===== src/rtl/pipeline_fetch_unit.sv =====
// pipeline_fetch_unit
//   Instruction-fetch stage plus the IF/ID pipeline register. Owns the PC and
//   the instruction-memory request/ready handshake. Inserts bubbles on
//   redirects and memory wait states, and parks a word fetched during an ID
//   stall in a one-entry skid buffer.
//
// Ports
//   clk, rst_n          clock (rising edge), async active-low reset
//   imem_req            fetch request, asserted only in FETCH
//   imem_addr           fetch address, always equal to the PC
//   imem_rdata          instruction word, valid when imem_ready=1
//   imem_ready          memory completed the current request
//   shouldStall         ID stage cannot accept a new instruction
//   shouldJumpOrBranch  redirect the PC to branchTarget (highest priority)
//   branchTarget        redirect address, low two bits forced to zero
//   id_instruction      IF/ID instruction word (NOP_WORD for a bubble)
//   id_pc, id_pcPlus4   address of id_instruction and that address + 4
//   id_valid            IF/ID holds a real instruction
//
// state   | meaning
// --------+------------------------------------------------------------
// S_IDLE  | just out of reset, no request; moves to S_FETCH next edge
// S_FETCH | request outstanding at PC, waiting for imem_ready
// S_HELD  | fetched word parked in skid buffer while ID stalls; no request
module pipeline_fetch_unit #(
  parameter logic [31:0] RESET_PC = 32'h0000_0000,
  parameter logic [31:0] NOP_WORD = 32'h0000_0000
) (
  input  logic        clk,
  input  logic        rst_n,
  output logic        imem_req,
  output logic [31:0] imem_addr,
  input  logic [31:0] imem_rdata,
  input  logic        imem_ready,
  input  logic        shouldStall,
  input  logic        shouldJumpOrBranch,
  input  logic [31:0] branchTarget,
  output logic [31:0] id_instruction,
  output logic [31:0] id_pc,
  output logic [31:0] id_pcPlus4,
  output logic        id_valid
);

  typedef enum logic [1:0] {
    S_IDLE  = 2'd0,
    S_FETCH = 2'd1,
    S_HELD  = 2'd2
  } state_t;

  state_t      r_state;
  logic        r_imem_req;
  logic [31:0] r_pc;
  logic [31:0] r_id_instr;
  logic [31:0] r_id_pc;
  logic [31:0] r_id_pc4;
  logic        r_id_valid;
  logic [31:0] r_skid_instr;
  logic [31:0] r_skid_pc;

  logic [31:0] w_pc_plus4;
  logic [31:0] w_target;
  logic [1:0]  w_unused_tgt_lsbs;

  assign w_pc_plus4        = r_pc + 32'd4;
  assign w_target          = {branchTarget[31:2], 2'b00};
  assign w_unused_tgt_lsbs = branchTarget[1:0];

  always_ff @(posedge clk or negedge rst_n) begin
    if (!rst_n) begin
      r_state      <= S_IDLE;
      r_imem_req   <= 1'b0;
      r_pc         <= RESET_PC;
      r_id_instr   <= NOP_WORD;
      r_id_pc      <= 32'd0;
      r_id_pc4     <= 32'd0;
      r_id_valid   <= 1'b0;
      r_skid_instr <= NOP_WORD;
      r_skid_pc    <= 32'd0;
    end else begin
      case (r_state)
        S_IDLE: begin
          r_state    <= S_FETCH;
          r_imem_req <= 1'b1;
        end

        S_FETCH, S_HELD: begin
          if (shouldJumpOrBranch) begin
            // Redirect beats stall; dropping the request cancels any
            // response arriving in this cycle, and the skid entry is lost.
            r_pc       <= w_target;
            r_id_instr <= NOP_WORD;
            r_id_valid <= 1'b0;
            r_state    <= S_FETCH;
            r_imem_req <= 1'b1;
          end else if (r_state == S_HELD) begin
            if (!shouldStall) begin
              // PC still points at the parked word, so PC+4 is its link.
              r_id_instr <= r_skid_instr;
              r_id_pc    <= r_skid_pc;
              r_id_pc4   <= w_pc_plus4;
              r_id_valid <= 1'b1;
              r_pc       <= w_pc_plus4;
              r_state    <= S_FETCH;
              r_imem_req <= 1'b1;
            end
          end else if (imem_ready) begin
            if (shouldStall) begin
              r_skid_instr <= imem_rdata;
              r_skid_pc    <= r_pc;
              r_state      <= S_HELD;
              r_imem_req   <= 1'b0;
            end else begin
              r_id_instr <= imem_rdata;
              r_id_pc    <= r_pc;
              r_id_pc4   <= w_pc_plus4;
              r_id_valid <= 1'b1;
              r_pc       <= w_pc_plus4;
            end
          end else if (!shouldStall) begin
            // ID consumed the previous entry and nothing new arrived.
            r_id_instr <= NOP_WORD;
            r_id_valid <= 1'b0;
          end
        end

        default: begin
          r_state    <= S_IDLE;
          r_imem_req <= 1'b0;
        end
      endcase
    end
  end

  assign imem_req       = r_imem_req;
  assign imem_addr      = r_pc;
  assign id_instruction = r_id_instr;
  assign id_pc          = r_id_pc;
  assign id_pcPlus4     = r_id_pc4;
  assign id_valid       = r_id_valid;

endmodule


===== config.mk =====
export PLATFORM = asap7
export DESIGN_NAME = pipeline_fetch_unit
export DESIGN_NICKNAME = d
export VERILOG_FILES = /design/src/rtl/pipeline_fetch_unit.sv
export SDC_FILE = /design/constraint.sdc
export NUM_CORES = 1
export LEC_CHECK = 0
export BUFFER_PORTS_ARGS = -buffer_cell BUFx4_ASAP7_75t_R
export CORE_AREA = 3 3 18.4 18.6
export CORNER = TC
export DETAILED_ROUTE_END_ITERATION = 7
export DIE_AREA = 0 0 21.4 21.6
export PLACE_DENSITY = 0.9
export SYNTH_ARGS = -nofsm -noshare
export SYNTH_HDL_FRONTEND = slang
export SYNTH_SLANG_ARGS = --single-unit

===== constraint.sdc =====
# times in ps, capacitances in fF
create_clock -name clk -period 880 [get_ports clk]
set_input_delay 88 -clock clk [delete_from_list [all_inputs] [get_ports clk]]
set_output_delay 88 -clock clk [all_outputs]
set_load 2 [all_outputs]

==> results of run 1 <==
[synthesized netlist by cell type (all sizes together), types with 2 or more instances]
| cell | instances |
|---|---|
| OR2 | 7 |
| NOR2 | 43 |
| AO32 | 2 |
| OA21 | 69 |
| AOI211 | 3 |
| AOI22 | 4 |
| OR4 | 14 |
| AO221 | 5 |
| AOI21 | 5 |
| AO21 | 143 |
| OAI21 | 22 |
| AND4 | 4 |
| NAND2 | 70 |
| AND2 | 30 |
| OAI22 | 30 |
| NOR3 | 5 |
| BUF | 85 |
| INV | 163 |
| OA211 | 35 |
| OR3 | 28 |
| XNOR2 | 7 |
| DFFASRHQN | 187 |
| AO22 | 17 |
| OR5 | 7 |
| AND3 | 22 |
[cell type report]
| type | instances | area [sq um] | share of cell area, % |
|---|---|---|---|
| Sequential cell | 187 | 70.9 | 40.7 |
| Multi-Input combinational cell | 576 | 58.1 | 33.4 |
| Timing Repair Buffer | 199 | 20.3 | 11.7 |
| Tie cell | 193 | 8.44 | 4.84 |
| Inverter | 163 | 7.13 | 4.09 |
| Clock buffer | 18 | 3.57 | 2.05 |
| Tap cell | 112 | 3.27 | 1.87 |
| Clock inverter | 14 | 2.55 | 1.46 |
[power by group through the flow]
| stage | Sequential [mW] | Clock (mW) | Combinational, mW |
|---|---|---|---|
| finish | 0.330 | 0.207 | 0.277 |
| global route | 0.334 | 0.216 | 0.292 |
| floorplan | 0.322 | 0 | 0.191 |
| CTS | 0.330 | 0.209 | 0.280 |
| global placement | 0.334 | 0 | 0.275 |
| detailed placement | 0.336 | 0 | 0.278 |
[critical path, stage by stage]
cell,delay [ps]
BUFx4,44
INVx1,138
NAND2x1,64
NAND3x1,120
OR3x1,41
AND4x1,29
[state kept, by name, summed over array words and instances, names as in the netlist]
signal and flops:
r_skid_pc 30, id_instruction 32, id_valid 1, r_skid_instr 32, id_pc 30, imem_addr 30
r_state 2, id_pcPlus4 30
[metal layers]
layer | vias to the layer above | part of all wire [%]
M3 | 848 | 47
M6 | 0 | 0
M7 | - | 0
M4 | 137 | 17
M2 | 5721 | 31
M5 | 0 | 5.8
M1 | 3813 | -
[cells by family after synthesis]
group                  after synthesis
AO/OA/AOI/OAI                      336
AND/OR/NAND/NOR                    232
other                                2
buffers and inverters              248
flip-flops                         187
XOR/XNOR                             8
[final timing paths]
| check | start | end |
|---|---|---|
| max in group asynchronous | rst_n | r_skid_pc[15]$_DFFE_PN0P_ |
| setup reg to reg | r_state[1]$_DFFE_PN0P_ | imem_addr[21]$_DFFE_PN0P_ |
| min in group clk | imem_rdata[14] | r_skid_instr[14]$_DFFE_PN0P_ |
| setup / recovery | shouldJumpOrBranch | imem_addr[31]$_DFFE_PN0P_ |
| hold / removal | rst_n | r_skid_instr[19]$_DFFE_PN0P_ |
| hold reg to reg | id_instruction[18]$_DFFE_PN0P_ | id_instruction[18]$_DFFE_PN0P_ |
[stage by stage]
| stage | std cells | area (sq um) | setup WS, ps | power (mW) |
|---|---|---|---|---|
| 2_1_floorplan | 1204 | 151 | 543 | 0.513 |
| 3_3_place_gp | 1430 | 168 | 317 | 0.609 |
| 3_5_place_dp | 1430 | 168 | 316 | 0.613 |
| 4_1_cts | 1462 | 174 | 399 | 0.819 |
| 5_1_grt | 1462 | 174 | 381 | 0.842 |
| 6_report | 1462 | 174 | 387 | 0.815 |
==> metrics.md, run 1 <==
| Metric | Value |
|---|---|
| R2R setup slack | 409 ps |
| Post-CTS setup buffers | 0 |
| CP Data Arrival Time | 554 ps |
| DIE AREA | 462 sq um |
| Critical path class | primary input to flop |
| Grt peak-use layer | M2 |
| Setup violators final | 0 |
| WHS | 4.28 ps |
| Clock Sinks | 187 |
| Sequential power share | 40.6% |
| Total GRT Usage | 9.02% |
| Fillcell total | 1,130 |
| Outcome | finished, final reports clean |
| CP startpoint kind | primary input |
| Worst VDD drop | 0.00164 V |
| Num CTS Buffers | 17 |
| Worst-Margin Slew | 274 ps |
| Wire length on M3 | 1.65 mm |
| Deepest level of the CTS H-tree | 4 |
| Starting Density | 61.6% |
| Final slew viol count | 0 |
| Io pins | 199 |
| Starting DRT DRC Count | 356 |
| Top post-synthesis cells by area | DFFASRHQNx1 50%, AO21x1 8.8%, INVx1 5.0% |
| Logic pwr share | 34.0% |
| Core ar. | 232 sq um |
| Maximum clock rate | 2.03 GHz |
| First-pass DRT Iterations | 4 |
| First-pass GRT wire length | 5.36 mm |
| Final core occ | 75.2% |
| Vias in the first global route | 9,394 |
| PostCTS Resize Cnt | 0 |
| Share of post-route cells with drive strength above 1 | 28.2% |
| Row Count | 56 |
| Largest net degree at the start of global routing | 114 |
| Port Buffer Count | 190 |
| Root buf cell | BUFx4 |
| GR Layer Usage M3 | 17.2% |
| Dominant cell type by area after synthesis | DFFASRHQNx1 |
| Post-route DRC | 0 |
| R2R cell count | 6 |
| P per Cell Area | 4670 mW/mm^2 |
| Final hold viol count | 0 |
| Synth Register Bits | 187 |
| Yosys warns | 1 |
| Critical Path RT | 941 ps |
| Final layout net count | 1,406 |
| WL/cell | 2.42 microns |
| Adder-Cell Fraction of Synth Area | 0% |
| Vias per inst | 7.19 |
| XOR/XNOR Fraction of Synth Area | 0.899% |
| Cell leakage power | 122 nW |
| Minimum clock period | 493 ps |
| Syn Inst Count | 1,013 |
| Ys flop type | DFFASRHQNx1 |
| Sequential fraction of the synthesis area | 49.7% |
| Net Switching | 287 uW |
| Internal Pwr Total | 528 uW |
| Sw frac | 35.2% |
| RSZ-0062 raised after global routing | no |
| CTS tree | done |
| ANT nets after route | 0 |
| Syn Area/Cell | 0.141 sq um |
| Ys async rst share | 100% |
| Simple-Gate Fraction of Synth Area | 14.9% |
| Clock power share | 25.5% |
| DR WL M4 | 588 microns |
| Grt M4 use | 4.92% |
| Max clock buf depth | 2 |
| M2 Wirelength | 1.10 mm |
| Clk slew on worst S/H paths | 21 ps |
| Area Growth Syn to Fin | 22.1% |
| Global Route M2 Usage | 19.0% |
| Max Cap Viol | 0 |
| CP endpoint kind | flop |
| Most common cell after layout, fill and taps aside | BUFx4 |
| Worst min path class | primary input to async pin |
| Netlist cell types | 33 |
| Main combinational cell family by area after synthesis | compound AO/OA/AOI/OAI gates |
| Ant diodes | 0 |
| Routed WL | 3.54 mm |
| Most frequent cells in the layout | 190 x BUFx4, 187 x DFFASRHQNx1, 187 x TIEHIx1, 163 x INVx1, 143 x AO21x1 |
| Area share of the largest cell type after synthesis | 49.7% |
| Routability Congestion | 0.544 |
| Chip Height | 21.6 microns |
| Worst clock skew | 5.86 ps |
| Compound-Gate Fraction of Synth Area | 25.0% |
| Tcrit/Tclk final | 56.1% |
| Die outline width | 21.4 microns |
| Total negative slack | 0 ps |
| Rel. slew slack | 14.3% |
| Post-Syn Area | 143 sq um |
| Critical-path maximum fanout | 43 |
| Vias | 10.5k |
| GR Overflow Total | 0 |
| Clock latency at the later pin of the worst-skew pair | 86 ps |
| # hold bufs at CTS | 0 |
| Post-DP HPWL | 2.53 mm |
(Power assumes the default switching activity.)
==> run 2: changes to the inputs <==
==> config.mk (replaced) <==
export PLATFORM = asap7
export DESIGN_NAME = pipeline_fetch_unit
export DESIGN_NICKNAME = d
export VERILOG_FILES = /design/src/rtl/pipeline_fetch_unit.sv
export SDC_FILE = /design/constraint.sdc
export NUM_CORES = 1
export LEC_CHECK = 0
export ABC_AREA = 1
export BUFFER_PORTS_ARGS = -buffer_cell BUFx4_ASAP7_75t_R
export CORE_AREA = 3 3 19.2 19.4
export CORNER = TC
export DETAILED_ROUTE_END_ITERATION = 7
export DIE_AREA = 0 0 22.2 22.4
export PLACE_DENSITY = 0.84
export SYNTH_ARGS = -nofsm -noshare
export SYNTH_HDL_FRONTEND = slang
export SYNTH_SLANG_ARGS = --single-unit
==> constraint.sdc (replaced) <==
# times in ps, capacitances in fF
create_clock -name clk -period 455 [get_ports clk]
set_input_delay 45.5 -clock clk [delete_from_list [all_inputs] [get_ports clk]]
set_output_delay 45.5 -clock clk [all_outputs]
set_load 2 [all_outputs]
==> metrics.md, run 2 <==
| Metric | Value |
|---|---|
| Row Count | 59 |
| Port Buffer Count | 190 |
| Final core occ | 71.9% |
| Minimum clock period | 369 ps |
| Synth Register Bits | 187 |
| CP startpoint kind | flop |
| Most common cell in the netlist | AO21x1 |
| Vias | 11.0k |
| Clock Sinks | 187 |
| Post-DP HPWL | 2.72 mm |
| DIE AREA | 497 sq um |
| Ant diodes | 0 |
| GR Overflow Total | 0 |
| Max Cap Viol | 0 |
| Dominant cell type by area after synthesis | DFFASRHQNx1 |
| Total GRT Usage | 8.77% |
| Max clock buf depth | 2 |
| WHS | 3.69 ps |
| Final slew viol count | 0 |
| Setup violators final | 0 |
| Yosys warns | 1 |
| Worst-Margin Slew | 236 ps |
| ANT nets after route | 0 |
| Starting Density | 57.0% |
| Final layout net count | 1,541 |
| P per Cell Area | 10,200 mW/mm^2 |
| CTS tree | done |
| CP endpoint kind | flop |
| Final hold viol count | 0 |
| Worst VDD drop | 0.00616 V |
| Maximum clock rate | 2.71 GHz |
| Critical path class | flop to flop |
| Syn Area/Cell | 0.138 sq um |
| CP Data Arrival Time | 434 ps |
| Vias in the first global route | 9,894 |
| Vias per inst | 6.85 |
| Most frequent cells in the layout | 194 x AO21x1, 190 x BUFx4, 187 x DFFASRHQNx1, 187 x TIEHIx1, 168 x NOR2x1 |
| Worst min path class | primary input to flop |
| First-pass DRT Iterations | 4 |
| Critical-path maximum fanout | 40 |
| Ys async rst share | 100% |
| Share of post-route cells with drive strength above 1 | 24.8% |
| Sequential fraction of the synthesis area | 48.3% |
| Top post-synthesis cells by area | DFFASRHQNx1 48%, AO21x1 12%, NOR2x1 10% |
| Deepest level of the CTS H-tree | 4 |
| Area share of the largest cell type after synthesis | 48.3% |
| Largest net degree at the start of global routing | 96 |
| Outcome | finished, final reports clean |
| Critical Path RT | 520 ps |
| Cell leakage power | 126 nW |
| Rel. slew slack | 26.3% |
| Clk slew on worst S/H paths | 20 ps |
| Root buf cell | BUFx4 |
| Die outline width | 22.2 microns |
| Post-route DRC | 0 |
| Post-Syn Area | 147 sq um |
| RSZ-0062 raised after global routing | no |
| Chip Height | 22.4 microns |
| Post-CTS setup buffers | 0 |
| Clock latency at the later pin of the worst-skew pair | 88 ps |
| Area Growth Syn to Fin | 26.0% |
| Syn Inst Count | 1,064 |
| Worst clock skew | 7.99 ps |
| Routed WL | 3.72 mm |
| Tcrit/Tclk final | 81.0% |
| PostCTS Resize Cnt | 0 |
| First-pass GRT wire length | 5.59 mm |
| Starting DRT DRC Count | 255 |
| Synth top cells by count | 194 x AO21x1, 187 x DFFASRHQNx1, 168 x NOR2x1 |
| Total negative slack | 0 ps |
| Num CTS Buffers | 17 |
| Routability Congestion | 0.578 |
| Most common cell after layout, fill and taps aside | AO21x1 |
| Ys flop type | DFFASRHQNx1 |
| Netlist cell types | 30 |
| Io pins | 199 |
| WL/cell | 2.32 microns |
| Core ar. | 257 sq um |
run 2: repair_timing:
action                                  CTS  global route
hold buffers                             57             8
endpoints found under the setup margin    0             0
endpoints found under the hold margin    97            12
run 2: critical path: stages, from the launching register on:
cell	delay, ps
DFFASRHQNx1	73
INVx2	19
NAND2x1	16
NAND2x1	19
INVx1	17
NOR2x1	27
AND2x4	57
INVx1	34
NOR2x1	21
OAI21x1	15
NAND2x1	12
run 2: metrics by stage:
stage / power [mW] / std cells / setup slack [ps] / cell area, sq um
final: 1.89 / 1603 / 86.2 / 185
after global routing: 1.96 / 1603 / 73.0 / 185
after CTS: 1.90 / 1595 / 100 / 184
after detailed placement: 1.50 / 1506 / 71.7 / 174
after global placement: 1.49 / 1506 / 72.1 / 174
after floorplan: 1.23 / 1255 / 170 / 155
run 2: final cells by class:
cell class / count / area (sq um)
clock buffer: 19 / 3.75
clock inverter: 13 / 2.54
fill: 1256 / 72.3
inverter: 142 / 6.30
multi-input combinational: 660 / 63.7
sequential: 187 / 70.9
tap: 118 / 3.44
tie: 193 / 8.44
timing repair buffer: 271 / 25.8
run 2: power breakdown:
| group | switching (mW) | total, mW | internal (mW) |
|---|---|---|---|
| registers | 0.116 | 0.739 | 0.623 |
| clock network | 0.207 | 0.398 | 0.191 |
| logic | 0.377 | 0.755 | 0.379 |
| total | 0.700 | 1.89 | 1.19 |
run 2: cells by family (layout without fill, tap and decap cells):
family	after synthesis	count (layout)	share of synthesized area, %
and+or+nand+nor	325	325	19.9
AOI/OAI and AO/OA	320	320	21.9
buffers and inverters	215	445	8.20
DFF	187	187	48.3
xor gates and xnor gates	15	15	1.64
other	2	193	0.0596
run 2: worst paths after layout:
check / from / end / slack, ps / cells past startpoint
setup reg to reg: r_state[0]$_DFFE_PN0P_ / imem_addr[31]$_DFFE_PN0P_ / 86 / 10
setup / recovery: r_state[0]$_DFFE_PN0P_ / imem_addr[31]$_DFFE_PN0P_ / 86 / 10
max in group asynchronous: rst_n / r_skid_instr[3]$_DFFE_PN0P_ / 297 / 4
hold reg to reg: id_pcPlus4[3]$_DFFE_PN0P_ / id_pcPlus4[3]$_DFFE_PN0P_ / 57 / 1
min in group asynchronous: rst_n / id_pc[3]$_DFFE_PN0P_ / 9 / 3
hold / removal: branchTarget[22] / imem_addr[22]$_DFFE_PN0P_ / 4 / 4
run 2: routing by layer:
metal	vias to the layer above	GRT usage [%]	wire length [microns]
M7	-	0	0
M6	0	0	0
M5	0	2.79	197
M4	149	3.78	520
M3	803	17.5	1820
M2	5987	18.8	1180
M1	4048	-	-
==> run 3: changes to the inputs <==
--- a/config.mk
+++ b/config.mk
@@ -7,11 +7,11 @@
 export LEC_CHECK = 0
 export ABC_AREA = 1
 export BUFFER_PORTS_ARGS = -buffer_cell BUFx4_ASAP7_75t_R
-export CORE_AREA = 3 3 19.2 19.4
+export CORE_AREA = 3 3 19.9 20.1
 export CORNER = TC
 export DETAILED_ROUTE_END_ITERATION = 7
-export DIE_AREA = 0 0 22.2 22.4
-export PLACE_DENSITY = 0.84
+export DIE_AREA = 0 0 22.9 23.1
+export PLACE_DENSITY = 0.82
 export SYNTH_ARGS = -nofsm -noshare
 export SYNTH_HDL_FRONTEND = slang
 export SYNTH_SLANG_ARGS = --single-unit
==> constraint.sdc (replaced) <==
# times in ps, capacitances in fF
create_clock -name clk -period 312 [get_ports clk]
set_input_delay 31.2 -clock clk [delete_from_list [all_inputs] [get_ports clk]]
set_output_delay 31.2 -clock clk [all_outputs]
set_load 2 [all_outputs]
==> metrics.md, run 3 (synthesis gave the netlist of run 2 again) <==
| Metric | Value |
|---|---|
| Final core occ | 68.1% |
| Worst min path class | primary input to flop |
| Io pins | 199 |
| P per Cell Area | 14,400 mW/mm^2 |
| Routability Congestion | 0.589 |
| Hold Crit Start | branchTarget[22] |
| Worst Slack Setup Final | -14.0 ps |
| Max Cap Viol | 0 |
| Post-DP HPWL | 2.82 mm |
| Num CTS Buffers | 17 |
| Critical path class | flop to flop |
| Setup violators final | 23 |
| Total Power | 2.77 mW |
| Multi-input gate area | 64.0 sq um |
| Fillcell total | 1,407 |
| First-pass GRT wire length | 5.86 mm |
| Critical Path RT | 390 ps |
| Max clock buf depth | 2 |
| CTS tree | done |
| Most common cell after layout, fill and taps aside | AO21x1 |
| Chip Height | 23.1 microns |
| Worst clock skew | 10.6 ps |
| Largest net degree at the start of global routing | 85 |
| Starting DRT DRC Count | 284 |
| GR Overflow Total | 0 |
| Starting Density | 52.0% |
| Worst VDD drop | 0.00680 V |
| Hold Path Depth | 5 |
| Critical R2R Capture | r_skid_instr[7]$_DFFE_PN0P_ |
| WHS | 2.65 ps |
| R2R setup slack | -14 ps |
| Clock Sinks | 187 |
| Vias in the first global route | 10.6k |
| Core ar. | 282 sq um |
| Critical-path maximum fanout | 84 |
| Final layout net count | 1,627 |
| Total GRT Usage | 8.67% |
| Non-Filler Instances | 1,693 |
| DIE AREA | 529 sq um |
| ANT nets after route | 0 |
| Maximum clock rate | 3.07 GHz |
| Crit Reg-Reg Startpoint | r_state[0]$_DFFE_PN0P_ |
| CP Data Arrival Time | 404 ps |
| Vias per inst | 6.70 |
| Clock latency at the later pin of the worst-skew pair | 91 ps |
| R2R cell count | 7 |
| Die outline width | 22.9 microns |
| Share of post-route cells with drive strength above 1 | 29.2% |
| Clk slew on worst S/H paths | 22 ps |
| Vias | 11.3k |
| WL/cell | 2.29 microns |
| Cells after DPL | 1,530 |
| Port Buffer Count | 190 |
| Row Count | 62 |
| Minimum clock period | 326 ps |
| Sequential Area | 70.9 sq um |
| First-pass DRT Iterations | 4 |
| Tcrit/Tclk final | 104% |
| Root buf cell | BUFx4 |
| CP startpoint kind | flop |
| Outcome | finished, violations left |
| Deepest level of the CTS H-tree | 4 |
| Rel. slew slack | 35.8% |
| Post-route DRC | 0 |
| Cell leakage power | 135 nW |
| Area Growth Syn to Fin | 30.9% |
| Min-Delay Endpoint | imem_addr[22]$_DFFE_PN0P_ |
| Final slew viol count | 0 |
| Failing checks | setup timing |
| Routed WL | 3.88 mm |
| Final hold viol count | 0 |
| Worst-Margin Slew | 205 ps |
| CP endpoint kind | flop |
| Ant diodes | 0 |
| Most frequent cells in the layout | 194 x AO21x1, 190 x BUFx4, 187 x DFFASRHQNx1, 187 x TIEHIx1, 165 x NOR2x1 |
[run 3: cell types whose count changed in the layout (fill, tap and decap cells not counted), sizes merged]
cell,change
BUF,+86
CKINVDC,-3
INV,+1
[run 3: cell type report]
type / instances / area share [%]
well taps: 124 / 1.88
clock buffers: 19 / 1.88
inverters: 142 / 3.28
flip-flops and latches: 187 / 36.9
tie cells: 193 / 4.40
clock inverters: 11 / 0.782
multi-input cells: 660 / 33.3
repair buffers: 357 / 17.5
[run 3: report_power, final]
group	switching, mW	internal [mW]
Sequential	0.167	0.909
Combinational	0.567	0.586
Clock	0.279	0.258
[run 3: what timing repair did]
item / in CTS / in global routing
setup buffers: 0 / 1
hold buffers: 129 / 3
endpoints found under the hold margin: 136 / 13
resized for setup: 0 / 9
endpoints found under the setup margin: 0 / 26
[run 3: worst max path at each step]
stage                                  start                           to  slack [ps]
CTS                   r_state[1]$_DFFE_PN0P_   id_pcPlus4[31]$_DFFE_PN0P_           4
finish                r_state[0]$_DFFE_PN0P_  r_skid_instr[7]$_DFFE_PN0P_         -14
floorplan           imem_addr[3]$_DFFE_PN0P_   id_pcPlus4[28]$_DFFE_PN0P_          27
global placement      r_state[1]$_DFFE_PN0P_   id_pcPlus4[31]$_DFFE_PN0P_          12
global route          r_state[0]$_DFFE_PN0P_  r_skid_instr[7]$_DFFE_PN0P_          -7
detailed placement    r_state[1]$_DFFE_PN0P_   id_pcPlus4[31]$_DFFE_PN0P_           8
[run 3: metal layers]
layer / GRT usage [%] / wire (microns) / vias to the layer above
M1: - / - / 4218
M2: 18.1 / 1260 / 6133
M3: 17.8 / 1920 / 841
M4: 3.51 / 507 / 146
M5: 2.80 / 193 / 0
M6: 0 / 0 / 0
M7: 0 / 0 / -
[run 3: metrics by stage]
stage	cell area [sq um]	worst slack, ps	TNS [ps]
after floorplan	155	26.9	0
after global placement	177	12.4	0
after detailed placement	177	8.00	0
after CTS	191	3.97	0
after global routing	192	-6.65	-68.2
final	192	-14.0	-225
[run 3: worst max-delay path, stage by stage, from the launching register on]
cell,delay [ps]
DFFASRHQNx1,73
INVx2,18
NAND2x1,16
NOR2x1,18
AND3x2,39
BUFx24,32
NOR2x1,30
AO21x1,28
